[config.mk]
export PLATFORM = asap7
export DESIGN_NAME = ms_interval_timer
export DESIGN_NICKNAME = d
export VERILOG_FILES = /design/src/rtl/timer_pkg.sv /design/src/rtl/tick_edge_det.sv /design/src/rtl/ms_interval_timer.sv
export SDC_FILE = /design/constraint.sdc
export NUM_CORES = 1
export LEC_CHECK = 0
export BUFFER_PORTS_ARGS = -buffer_cell BUFx2_ASAP7_75t_R
export CAP_MARGIN = 20
export CORE_ASPECT_RATIO = 1.4
export CORE_MARGIN = 2
export CORE_UTILIZATION = 58
export CORNER = BC
export DETAILED_ROUTE_END_ITERATION = 8
export GPL_TIMING_DRIVEN = 0
export PLACE_DENSITY_LB_ADDON = 0.2
export SLEW_MARGIN = 20
export SYNTH_ARGS = -nofsm -noshare
export SYNTH_HDL_FRONTEND = slang
export SYNTH_SLANG_ARGS = --single-unit
[constraint.sdc]
# times in ps, capacitances in fF
create_clock -name clk -period 249 [get_ports clk]
set_input_delay 0 -clock clk [delete_from_list [all_inputs] [get_ports clk]]
set_output_delay 0 -clock clk [all_outputs]
set_load 3 [all_outputs]
[src/rtl/timer_pkg.sv]
// timer_pkg: shared constants and state encoding for the ms interval timer,
// the LFSR 1 ms tick source and their benches.
// Ports: none (package only).
package timer_pkg;

  localparam int CNT_W_DEF  = 16;     // default duration / remaining width (ms)
  localparam int EXP_W_DEF  = 8;      // default periodic expiry counter width
  localparam int CLK_PER_MS = 50000;  // 50 MHz core clock cycles per millisecond

  typedef enum logic {
    IDLE = 1'b0,
    RUN  = 1'b1
  } state_e;

endpackage

[src/rtl/tick_edge_det.sv]
// tick_edge_det: 1-bit rising-edge detector; a level held high for N cycles
// yields a single-cycle rise pulse. Combinational output, one register.
// Ports: clk, rst (async active-low), in (level), rise (one-cycle pulse).
module tick_edge_det (
  input  logic clk,
  input  logic rst,
  input  logic in,
  output logic rise
);

  logic in_q;

  always_ff @(posedge clk or negedge rst) begin
    if (!rst) begin
      in_q <= 1'b0;
    end else begin
      in_q <= in;
    end
  end

  assign rise = in & ~in_q;

endmodule

[src/rtl/ms_interval_timer.sv]
// ms_interval_timer: counts qualified 1 ms ticks to time a programmable
// interval, one-shot or periodic, with start/stop and a one-cycle done pulse.
// Ports: clk, rst (async active-low), tick_1ms, start, stop, periodic,
//        duration_ms -> busy, done, remaining_ms, expiry_cnt.
module ms_interval_timer
  import timer_pkg::*;
#(
  parameter int CNT_W = CNT_W_DEF,
  parameter int EXP_W = EXP_W_DEF
) (
  input  logic             clk,
  input  logic             rst,
  input  logic             tick_1ms,
  input  logic             start,
  input  logic             stop,
  input  logic             periodic,
  input  logic [CNT_W-1:0] duration_ms,
  output logic             busy,
  output logic             done,
  output logic [CNT_W-1:0] remaining_ms,
  output logic [EXP_W-1:0] expiry_cnt
);

  state_e           state_q, state_d;
  logic [CNT_W-1:0] remaining_q, remaining_d;
  logic [CNT_W-1:0] dur_q, dur_d;
  logic [EXP_W-1:0] expiry_q, expiry_d;
  logic             per_q, per_d;
  logic             done_q, done_d;
  logic             tick_rise;

  // A long tick pulse must count only once.
  tick_edge_det u_tick_edge (
    .clk  (clk),
    .rst  (rst),
    .in   (tick_1ms),
    .rise (tick_rise)
  );

  always_ff @(posedge clk or negedge rst) begin
    if (!rst) begin
      state_q     <= IDLE;
      remaining_q <= '0;
      dur_q       <= '0;
      expiry_q    <= '0;
      per_q       <= 1'b0;
      done_q      <= 1'b0;
    end else begin
      state_q     <= state_d;
      remaining_q <= remaining_d;
      dur_q       <= dur_d;
      expiry_q    <= expiry_d;
      per_q       <= per_d;
      done_q      <= done_d;
    end
  end

  always_comb begin
    state_d     = state_q;
    remaining_d = remaining_q;
    dur_d       = dur_q;
    expiry_d    = expiry_q;
    per_d       = per_q;
    done_d      = 1'b0;

    // stop only matters while running; start (re)loads from either state.
    if (state_q == RUN && stop) begin
      state_d     = IDLE;
      remaining_d = '0;
    end else if (start) begin
      dur_d    = duration_ms;
      per_d    = periodic;
      expiry_d = '0;
      if (duration_ms == '0) begin
        // Zero-length interval expires at once without ever running.
        state_d     = IDLE;
        remaining_d = '0;
        done_d      = 1'b1;
        expiry_d    = EXP_W'(1);
      end else begin
        state_d     = RUN;
        remaining_d = duration_ms;
      end
    end else if (state_q == RUN && tick_rise) begin
      if (remaining_q > CNT_W'(1)) begin
        remaining_d = remaining_q - CNT_W'(1);
      end else begin
        // Final tick: reload on the same edge so periodic intervals are gapless.
        done_d   = 1'b1;
        expiry_d = expiry_q + EXP_W'(1);
        if (per_q) begin
          remaining_d = dur_q;
        end else begin
          state_d     = IDLE;
          remaining_d = '0;
        end
      end
    end
  end

  assign busy         = (state_q == RUN);
  assign done         = done_q;
  assign remaining_ms = remaining_q;
  assign expiry_cnt   = expiry_q;

endmodule
## Yosys cells after proc, flatten, opt, wreduce, memory -nomap -nowiden

Index checks and enable logic that the tools add are counted.

- Flip-flop bits (word level): 44
- Bits of input ports: 22
- Word-level logic and storage cells: 45
- Output and inout bits: 26

- Bitwise logic cells: 3
- $add $sub $neg: 2
- Order comparisons: 1
- Reductions and logical operators: 8
- Eq/ne operators: 3
- Multiplexer cells: 21

Operators with widths:

| cell | count |
|---|---|
| $mux 16 | 6 |
| $mux 8 | 3 |
| $gt 16x1->1 const B | 1 |
| $logic_not 16->1 | 1 |
| $sub 16x1->16 const B | 1 |
| $mux 1 | 12 |
| $add 8x1->8 const B | 1 |
| $reduce_and 3->1 | 2 |
| $ne 3x2->1 const B | 1 |
| $ne 3x3->1 const B | 1 |
| $reduce_bool 3->1 | 1 |
| $logic_and 1x1->1 | 2 |
| $ne 2x2->1 const B | 1 |
| $not 1->1 | 2 |
| $reduce_and 2->1 | 1 |
| $reduce_bool 2->1 | 1 |
| $and 1x1->1 | 1 |

## Depth between registers and ports, before layout

Gate-level depths: netlist of run 1.

- Depth after elaboration: 6
- Mapped depth: 7
- Depth with buffers taken out: 5

## Modules after synthesis

Synthesis of run 1 repeated with hierarchy kept, for this count alone.

- Cell total of the unflattened synthesis: 306
- Area total of the unflattened synthesis: 42.224 sq um

By module, submodules not included:

| module | cells each | times used | area an instance (sq um) | seq. area each (sq um) |
|---|---|---|---|---|
| ms_interval_timer | 303 | 1 | 41.655 | 16.300 |
| tick_edge_det | 3 | 1 | 0.569 | 0.379 |

## Worst setup path after synthesis of run 1

Ideal clock, no wire load.

- Kind: register to register
- Start point: register remaining_q[9], in the netlist remaining_ms[9]
- End point: register expiry_q[1], in the netlist expiry_cnt[1]
- Setup time: 14.6 ps
- Data required time: 234.4 ps
- Clock period less this slack: 210.4 ps
- Cell stages (with the launch flop): 7
- Arrival: 195.8 ps
- Path buffers: 1
- Setup slack: 38.6 ps
- Cells stage by stage: DFFASRHQNx1 -> AND5x2 -> AND4x1 -> BUFx6f -> AND5x1 -> XNOR2x2 -> AND2x2

- Longest elaborated chain between the ends: 3

Ends and longest elaborated chain:

| element | RTL line | source |
|---|---|---|
| start, declared | ms_interval_timer.sv:25 | `logic [CNT_W-1:0] remaining_q, remaining_d;` |
| start signal, assigned | ms_interval_timer.sv:50 | `remaining_q <= remaining_d;` |
| $gt 16x1->1 | ms_interval_timer.sv:85 | `if (remaining_q > CNT_W'(1)) begin` |
| $ne 2x2->1 (no line) | -- |  |
| $reduce_and 3->1 (no line) | -- |  |
| end signal, assigned | ms_interval_timer.sv:52 | `expiry_q <= expiry_d;` |
| end, declared | ms_interval_timer.sv:27 | `logic [EXP_W-1:0] expiry_q, expiry_d;` |

Every way passes these cells.
A chain may end at the register's enable or synchronous reset.

## Worst setup path after layout of run 1

- Start point: register remaining_q[3], in the netlist remaining_ms[3]
- End point: register expiry_q[6], in the netlist expiry_cnt[6]

The elaborated chain is that of the path after synthesis.

==> results of run 1 <==
## cells by family after synthesis
kind of cell	after synthesis	synth area share, %
AO/OA/AOI/OAI	95	26.8
buffers and inverters	55	7.49
other	1	0.105
flip-flops	44	40.0
AND/OR/NAND/NOR	90	21.8
XOR/XNOR	10	3.85
## worst register-to-register path: cells and delay by family (launching register included)
family / cells / stage delay [ps]
compound gates: 2 / 39
flops: 1 / 68
simple gates: 3 / 118
## layout make-up
cell class / count / area, sq um
clock inverters: 2 / 0.160
well taps: 72 / 2.10
multi-input cells: 195 / 21.8
clock buffers: 6 / 0.598
flip-flops and latches: 44 / 16.7
repair buffers: 104 / 7.58
plain buffers: 16 / 1.41
tie cells: 44 / 1.92
fillers: 348 / 14.8
inverters: 39 / 1.71
## per-stage QoR
step / utilization, % / hold slack (ps) / total power (uW) / instances
global route: 78.5 / 0.0764 / 762 / 522
floorplan: - / -16.9 / 499 / 338
CTS: 78.4 / 0.625 / 736 / 521
detailed placement: 71.4 / 2.52 / 566 / 457
global placement: 71.4 / 1.98 / 562 / 457
finish: 78.5 / 0.999 / 743 / 522
## cells in the final DEF, fill, tap and decap left out, types with 4 or more instances in the layout
| cell | instances |
|---|---|
| AOI21x1 | 8 |
| OA21x2 | 15 |
| AO22x1 | 6 |
| TIEHIx1 | 44 |
| NOR2x1 | 6 |
| OAI21x1 | 9 |
| OA211x2 | 6 |
| DFFASRHQNx1 | 44 |
| AND2x2 | 22 |
| OA222x2 | 4 |
| BUFx2 | 120 |
| NAND3x1 | 5 |
| XNOR2x2 | 9 |
| AO21x1 | 27 |
| OA22x2 | 4 |
| AND5x1 | 5 |
| AND3x1 | 12 |
| AOI22x1 | 5 |
| NAND2x1 | 12 |
| AND4x1 | 6 |
| INVx1 | 39 |
| OR3x1 | 5 |
## worst max-delay path by stage
stage                                            from                        end  slack, ps  cells after the start
after global routing      remaining_ms[9]$_DFFE_PN0P_  expiry_cnt[6]$_DFFE_PN0P_         10                      6
after global placement    remaining_ms[9]$_DFFE_PN0P_  expiry_cnt[2]$_DFFE_PN0P_         24                      6
after detailed placement  remaining_ms[9]$_DFFE_PN0P_  expiry_cnt[2]$_DFFE_PN0P_         23                      6
after CTS                 remaining_ms[9]$_DFFE_PN0P_  expiry_cnt[6]$_DFFE_PN0P_         17                      6
final                     remaining_ms[3]$_DFFE_PN0P_  expiry_cnt[6]$_DFFE_PN0P_         11                      5
after floorplan           remaining_ms[9]$_DFFE_PN0P_  expiry_cnt[1]$_DFFE_PN0P_         39                      6
## state kept, by name, summed over array words and instances (netlist names)
name and flops:
u_tick_edge.in_q 1, done 1, remaining_ms 16, expiry_cnt 8
per_q 1, dur_q 16, busy 1
## layer usage
layer,vias up,global-route usage (%),share of wire (%)
M7,-,0,0
M6,0,0,0
M5,0,2.68,4.1
M4,44,3.12,13
M3,311,19.5,54
M2,1913,16.7,28
M1,1314,-,-
## power breakdown
part           internal [uW]  switching [uW]
Clock                   59.9            95.6
Combinational            141             160
Sequential               246            39.3
==> metrics.cfg, run 1 <==
[logic_synthesis]
synth_cells=295
yosysMostFrequentCell=DFFASRHQNx1
syn_area_sq_um=41.7
synthTopCellsByArea=DFFASRHQNx1, AO21x1, AND2x2
yosys.area.top_type=DFFASRHQNx1
synth.avg_cell_area_sq_um=0.141
synth_top_area_share_pct=40.0
synthTopCellsByCount=DFFASRHQNx1, INVx1, AO21x1, AND2x2, OA21x2
synthFlopType=DFFASRHQNx1
synth_cell_types=40
ys_warn_count=1
ys_ff_latch=44
synth-async-reset-ratio_pct=100
synth-seq-area-share_pct=40.0

[die]
die_x_um=11.2
io_pins=48
fp-row-count=36
die_h_um=14.0
die-area_sq_um=157
core_area_sq_um=68.8
start_util_pct=60.6

[critical_path]
r2r_slack_ps=11
timing.rr.end=expiry_cnt[6]$_DFFE_PN0P_
rr_worst_depth=5
crit_path_top_delay_cell=DFFASRHQNx1
max_stage_delay_ps=68
arrival_ps=267
path_buf_inv=0
worstPathCellList=AND3x1, AND5x1, AOI22x1, OR3x1, AOI21x1
r2r-start=remaining_ms[3]$_DFFE_PN0P_
cp_max_fo=9
end_kind=flop
cp.required_ps=278
startpoint_type=flop
cpLargestDelayFamily=simple AND/OR/NAND/NOR gates
critical_path_class=flop to flop

[timing]
slew_headroom_pct=60.1
tns_ps=0
period_share_pct=95.5
finalWorstPathRequiredPeriod_ps=238
fin_worst_skew_ps=5.09
setup_viol=0
worst_slack_ps=11.2
hold_viol=0
clock.fmax_ghz=4.21
worst_pin_slew_ps=128
rsz0062_at_grt=no
drv_slew=0

[routing]
drt_iter0_markers=93
route.m4.wl_um=148
drc_errors=0
first_pass_iters=4
ant_nets=0
wl_mm=1.12
wl_m3_um=610
wl_m2_um=318
routed-via-count=3582
wl_per_cell_um=2.15
via_per_inst=6.86

[cts]
cts.htree.levels=2
cts_sinks=44
insertion_delay_ps=43
path_clk_slew_ps=34
cts_max_path_buffers=2
postCtsSetupBuffers=0
ctsResizeCount=0
hold_buffers=56
cts_root_buf=BUFx2
cts_made_buffers=5
tritoncts=built

[cells_and_area]
nNetsFinal=471
drive_gt1_share_pct=44.4
area_growth_pct=29.6
antenna_cells=0
fin_area_sq_um=54.0

[placement]
port_buffers=47
dp_hpwl_um=810
pre_cts_ws_ps=23.1
routabilityCongestion=0.576
placement.cell_area_sq_um=49.1

[grt]
grt_use_total_pct=8.70
grt_pass1_vias=3342
grt_start_max_net_pins=36
grt_remaining_overflow=0
grt_pass1_wl_mm=1.74

[run_status]
status=complete, no violations

[hold_path]
hold_path_class=input port to async pin

[power_and_ir_drop]
irDropWorstVdd_uv=3320
p_leak_uw=0.0258
p_per_area_nw_per_um2=13800

[run]
drv_cap=0

Note: power is estimated with default switching activity, not from simulation.
==> run 2: changes to the inputs <==
CORE_UTILIZATION = 60   (was 58)
clock period = 285 ps   (was 249 ps; I/O delays follow)
==> metrics.cfg, run 2 (synthesized netlist as in run 1, its figures left out) <==
[placement]
place_inst=455  ; was 457
routabilityCongestion=0.588  ; was 0.576
port_buffers=47  ; unchanged
dp_hpwl_um=772  ; was 810 um

[cts]
cts_root_buf=BUFx2  ; unchanged
cts_sinks=44  ; unchanged
tritoncts=built  ; unchanged
cts.htree.levels=2  ; unchanged
cts_made_buffers=5  ; unchanged
path_clk_slew_ps=29  ; was 34 ps
cts_max_path_buffers=2  ; unchanged
insertion_delay_ps=41  ; was 43 ps
ctsResizeCount=0  ; unchanged
postCtsSetupBuffers=0  ; unchanged

[routing]
via_per_inst=7.02  ; was 6.86
drc_errors=0  ; unchanged
ant_nets=0  ; unchanged
route.m4.wl_um=150  ; was 148 um
wl_mm=1.09  ; was 1.12 mm
first_pass_iters=4  ; unchanged
wl_m2_um=319  ; was 318 um
wl_m3_um=583  ; was 610 um
drt_iter0_markers=107  ; was 93
top_layer_used=M5  ; unchanged
wl_per_cell_um=2.11  ; was 2.15 um
routed-via-count=3638  ; was 3582

[critical_path]
startpoint_type=flop  ; unchanged
cp.required_ps=313  ; was 278 ps
critical_path_class=flop to flop  ; unchanged
end_kind=flop  ; unchanged
arrival_ps=262  ; was 267 ps
cp_max_fo=9  ; unchanged

[run]
drv_cap=0  ; unchanged

[cells_and_area]
final_cell_mix=BUFx2, DFFASRHQNx1, TIEHIx1  ; unchanged
layout_commonest_cell=BUFx2  ; unchanged
multiInputGateArea_sq_um=21.8  ; unchanged
drive_gt1_share_pct=44.2  ; was 44.4%
antenna_cells=0  ; unchanged
nNetsFinal=470  ; was 471
stdcell_count=518  ; was 522
area_growth_pct=29.0  ; was 29.6%
regArea_sq_um=16.7  ; unchanged
nFillCells=325  ; was 348

[grt]
grt_use_total_pct=8.58  ; was 8.70%
grt_remaining_overflow=0  ; unchanged
grt_pass1_wl_mm=1.72  ; was 1.74 mm
grt_start_max_net_pins=27  ; was 36
grt_pass1_vias=3369  ; was 3342

[power_and_ir_drop]
p_leak_uw=0.0256  ; was 0.0258 uW
p_per_area_nw_per_um2=11900  ; was 13800 nW/um^2
irDropWorstVdd_uv=2820  ; was 3320 uV

[run_status]
status=complete, no violations  ; unchanged

[die]
io_pins=48  ; unchanged
fp-row-count=35  ; was 36
core_area_sq_um=65.8  ; was 68.8 sq um
die-area_sq_um=153  ; was 157 sq um
die_h_um=13.9  ; was 14.0 um
die_x_um=11.0  ; was 11.2 um
start_util_pct=63.3  ; was 60.6%

[timing]
clock.fmax_ghz=4.28  ; was 4.21 GHz
drv_slew=0  ; unchanged
worst_pin_slew_ps=83.4  ; was 128 ps
setup_viol=0  ; unchanged
tns_ps=0  ; unchanged
hold_viol=0  ; unchanged
finalWorstPathRequiredPeriod_ps=234  ; was 238 ps
rsz0062_at_grt=no  ; unchanged
fin_worst_skew_ps=3.84  ; was 5.09 ps
slew_headroom_pct=73.9  ; was 60.1%
period_share_pct=82.1  ; was 95.5%

[hold_path]
hold_path_class=input port to flop  ; was input port to async pin

## run 2: changes by cell type in the layout (fill, tap and decap cells not counted)
cell   before  now
INVx3       1    0
INVx4       1    0
## run 2: through the flow
stage                     setup WS (ps)  power [uW]  hold slack (ps)  util (%)  cell area (sq um)
after global routing               49.7         655            0.590      81.7               53.8
after floorplan                    74.6         436            -16.9         -               43.6
after global placement             61.5         490             1.91      74.5               49.0
after detailed placement           60.5         494             2.28      74.5               49.0
final                              51.1         638             1.57      81.7               53.8
after CTS                          55.5         633            0.157      81.5               53.6
## run 2: routing by layer
metal / GRT usage (%) / vias up
M5: 2.42 / 0
M3: 19.7 / 330
M7: 0 / -
M4: 3.07 / 45
M2: 16.2 / 1952
M1: - / 1311
M6: 0 / 0
## run 2: where the power goes
part / switching (uW) / total, uW / internal, uW
clock network: 74.2 / 126 / 52.1
logic: 139 / 262 / 123
registers: 34.7 / 249 / 215
## run 2: repair_timing
item / 4_1_cts / 5_1_grt
hold endpoints to repair: 80 / 2
endpoints found under the setup margin: 0 / 0
hold buffers: 54 / 2
## run 2: cell type report
| class | count | area share [%] |
|---|---|---|
| Multi-Input combinational cell | 195 | 40.6 |
| Tie cell | 44 | 3.58 |
| Clock buffer | 7 | 1.25 |
| Inverter | 39 | 3.17 |
| Buffer | 16 | 2.63 |
| Timing Repair Buffer | 103 | 14.0 |
| Tap cell | 70 | 3.80 |
| Sequential cell | 44 | 31.0 |
## run 2: critical path: stages, from the launching register on
cell         delay (ps)
DFFASRHQNx1          63
AND5x2               38
AND4x1               26
BUFx6f               16
AOI22x1              28
XNOR2x2              29
AND2x2               14
## run 2: final timing paths
check                                       startpoint                           to  slack, ps  cells past startpoint
setup / recovery           remaining_ms[9]$_DFFE_PN0P_    expiry_cnt[2]$_DFFE_PN0P_         51                      6
hold / removal                          duration_ms[1]  remaining_ms[1]$_DFFE_PN0P_          2                      4
setup reg to reg           remaining_ms[9]$_DFFE_PN0P_    expiry_cnt[2]$_DFFE_PN0P_         51                      6
hold reg to reg                   dur_q[3]$_DFFE_PN0P_         dur_q[3]$_DFFE_PN0P_         38                      1
max in group asynchronous                          rst         dur_q[5]$_DFFE_PN0P_        219                      6
min in group asynchronous                          rst         dur_q[1]$_DFFE_PN0P_          2                      5
==> run 3: changes to the inputs <==
CORE_UTILIZATION = 58   (was 60)
clock period = 230 ps   (was 285 ps; I/O delays follow)
==> metrics.cfg, run 3 (synthesized netlist as in run 1, its figures left out) <==
[grt]
grt_remaining_overflow=0  ; unchanged
grt_start_max_net_pins=36  ; was 27
grt_use_total_pct=8.77  ; was 8.58%
grt_pass1_wl_mm=1.75  ; was 1.72 mm
grt_pass1_vias=3354  ; was 3369

[cells_and_area]
antenna_cells=0  ; unchanged
nNetsFinal=476  ; was 470
final_cell_mix=BUFx2, DFFASRHQNx1, TIEHIx1  ; unchanged
drive_gt1_share_pct=45.1  ; was 44.2%
area_growth_pct=30.6  ; was 29.0%
stdcell_count=527  ; was 518
nFillCells=346  ; was 325
final_core_util_pct=79.2  ; was 81.7%
layout_commonest_cell=BUFx2  ; unchanged

[power_and_ir_drop]
p_leak_uw=0.0262  ; was 0.0256 uW
p_per_area_nw_per_um2=14900  ; was 11900 nW/um^2
irDropWorstVdd_uv=3620  ; was 2820 uV

[critical_path]
path_buf_inv=1  ; unchanged
cp.required_ps=259  ; was 313 ps
max_stage_delay_ps=57  ; was 63 ps
startpoint_type=flop  ; unchanged
worstPathCellList=AND5x2, AND4x1, BUFx6f, AOI22x1, OR3x1, AOI21x1  ; was AND5x2, AND4x1, BUFx6f, AOI22x1, XNOR2x2, AND2x2
crit_path_top_delay_cell=DFFASRHQNx1  ; unchanged
arrival_ps=256  ; was 262 ps
cpLargestDelayFamily=simple AND/OR/NAND/NOR gates  ; unchanged
end_kind=flop  ; unchanged
cp_max_fo=9  ; unchanged
critical_path_class=flop to flop  ; unchanged

[timing]
rsz0062_at_grt=no  ; unchanged
drv_slew=0  ; unchanged
slew_headroom_pct=62.0  ; was 73.9%
hold_viol=0  ; unchanged
period_share_pct=98.6  ; was 82.1%
clock.fmax_ghz=4.41  ; was 4.28 GHz
tns_ps=0  ; unchanged
setup_viol=0  ; unchanged
worst_pin_slew_ps=121  ; was 83.4 ps
fin_worst_skew_ps=4.94  ; was 3.84 ps
finalWorstPathRequiredPeriod_ps=227  ; was 234 ps

[die]
die_x_um=11.2  ; was 11.0 um
io_pins=48  ; unchanged
die_h_um=14.0  ; was 13.9 um
core_area_sq_um=68.8  ; was 65.8 sq um
die-area_sq_um=157  ; was 153 sq um
fp-row-count=36  ; was 35
start_util_pct=60.6  ; was 63.3%

[cts]
path_clk_slew_ps=33  ; was 29 ps
cts_max_path_buffers=2  ; unchanged
ctsResizeCount=0  ; unchanged
cts_made_buffers=5  ; unchanged
cts_root_buf=BUFx2  ; unchanged
cts.htree.levels=2  ; unchanged
tritoncts=built  ; unchanged
cts_sinks=44  ; unchanged
insertion_delay_ps=43  ; was 41 ps

[placement]
routabilityCongestion=0.576  ; was 0.588
place_inst=457  ; was 455
port_buffers=47  ; unchanged
dp_hpwl_um=810  ; was 772 um

[routing]
via_per_inst=6.94  ; was 7.02
drc_errors=0  ; unchanged
top_layer_used=M5  ; unchanged
route.m4.wl_um=151  ; was 150 um
first_pass_iters=4  ; unchanged
routed-via-count=3659  ; was 3638
drt_iter0_markers=74  ; was 107
wl_m2_um=323  ; was 319 um
wl_m3_um=607  ; was 583 um
wl_per_cell_um=2.14  ; was 2.11 um
ant_nets=0  ; unchanged
wl_mm=1.13  ; was 1.09 mm

[run_status]
status=complete, no violations  ; unchanged

[run]
drv_cap=0  ; unchanged

[hold_path]
hold_path_class=input port to async pin  ; was input port to flop

## run 3: final cells by class
cell class | count | area, sq um | area share (%)
multi-input combinational | 195 | 21.8 | 40.1
sequential | 44 | 16.7 | 30.6
timing repair buffer | 109 | 8.02 | 14.7
tap | 72 | 2.10 | 3.86
tie | 44 | 1.92 | 3.54
inverter | 39 | 1.71 | 3.13
buffer | 16 | 1.41 | 2.60
clock buffer | 6 | 0.598 | 1.10
clock inverter | 2 | 0.160 | 0.295
## run 3: metrics by stage
step / hold WS, ps / total power (uW) / instance area [sq um] / setup WS [ps]
final: 0.717 / 813 / 54.4 / 3.18
after floorplan: -16.9 / 540 / 43.6 / 19.6
after global routing: 0.0764 / 834 / 54.4 / 0.792
after global placement: 1.98 / 608 / 49.1 / 5.40
after CTS: 0.635 / 800 / 54.1 / 4.45
after detailed placement: 2.52 / 613 / 49.1 / 4.07
## run 3: worst register-to-register path, delay by kind of cell, from the launching register on
kind / cells / stage delay, ps
AO/OA/AOI/OAI: 2 / 42
buffers and inverters: 1 / 16
flip-flops: 1 / 57
AND/OR/NAND/NOR: 3 / 99
## run 3: worst paths after layout
| check | from | endpoint | slack, ps | depth (start not counted) |
|---|---|---|---|---|
| setup / recovery | remaining_ms[10]$_DFFE_PN0P_ | expiry_cnt[6]$_DFFE_PN0P_ | 3 | 6 |
| hold / removal | rst | busy$_DFFE_PN0P_ | 0.7 | 5 |
| setup reg to reg | remaining_ms[10]$_DFFE_PN0P_ | expiry_cnt[6]$_DFFE_PN0P_ | 3 | 6 |
| hold reg to reg | dur_q[2]$_DFFE_PN0P_ | dur_q[2]$_DFFE_PN0P_ | 38 | 1 |
| max in group asynchronous | rst | dur_q[4]$_DFFE_PN0P_ | 182 | 5 |
| min in group clk | periodic | per_q$_DFFE_PN0P_ | 1 | 5 |
## run 3: report_power, final
part / total, uW / leakage [uW] / switching, uW / internal (uW)
combinational: 340 / 0.0207 / 180 / 160
sequential: 304 / 0.00496 / 37.3 / 266
clock: 170 / 0.000560 / 105 / 64.9
total: 813 / 0.0262 / 322 / 491
## run 3: routing by layer
metal  track usage [%]  vias up
M4                3.12       47
M7                   0        -
M1                   -     1324
M6                   0        0
M5                2.68        0
M2                16.7     1954
M3                19.8      334
## run 3: repair_timing
| item | in CTS | in global routing |
|---|---|---|
| setup endpoints to repair | 2 | 3 |
| setup buffers | 2 | 3 |
| endpoints found under the hold margin | 81 | 1 |
| hold buffers | 56 | 1 |
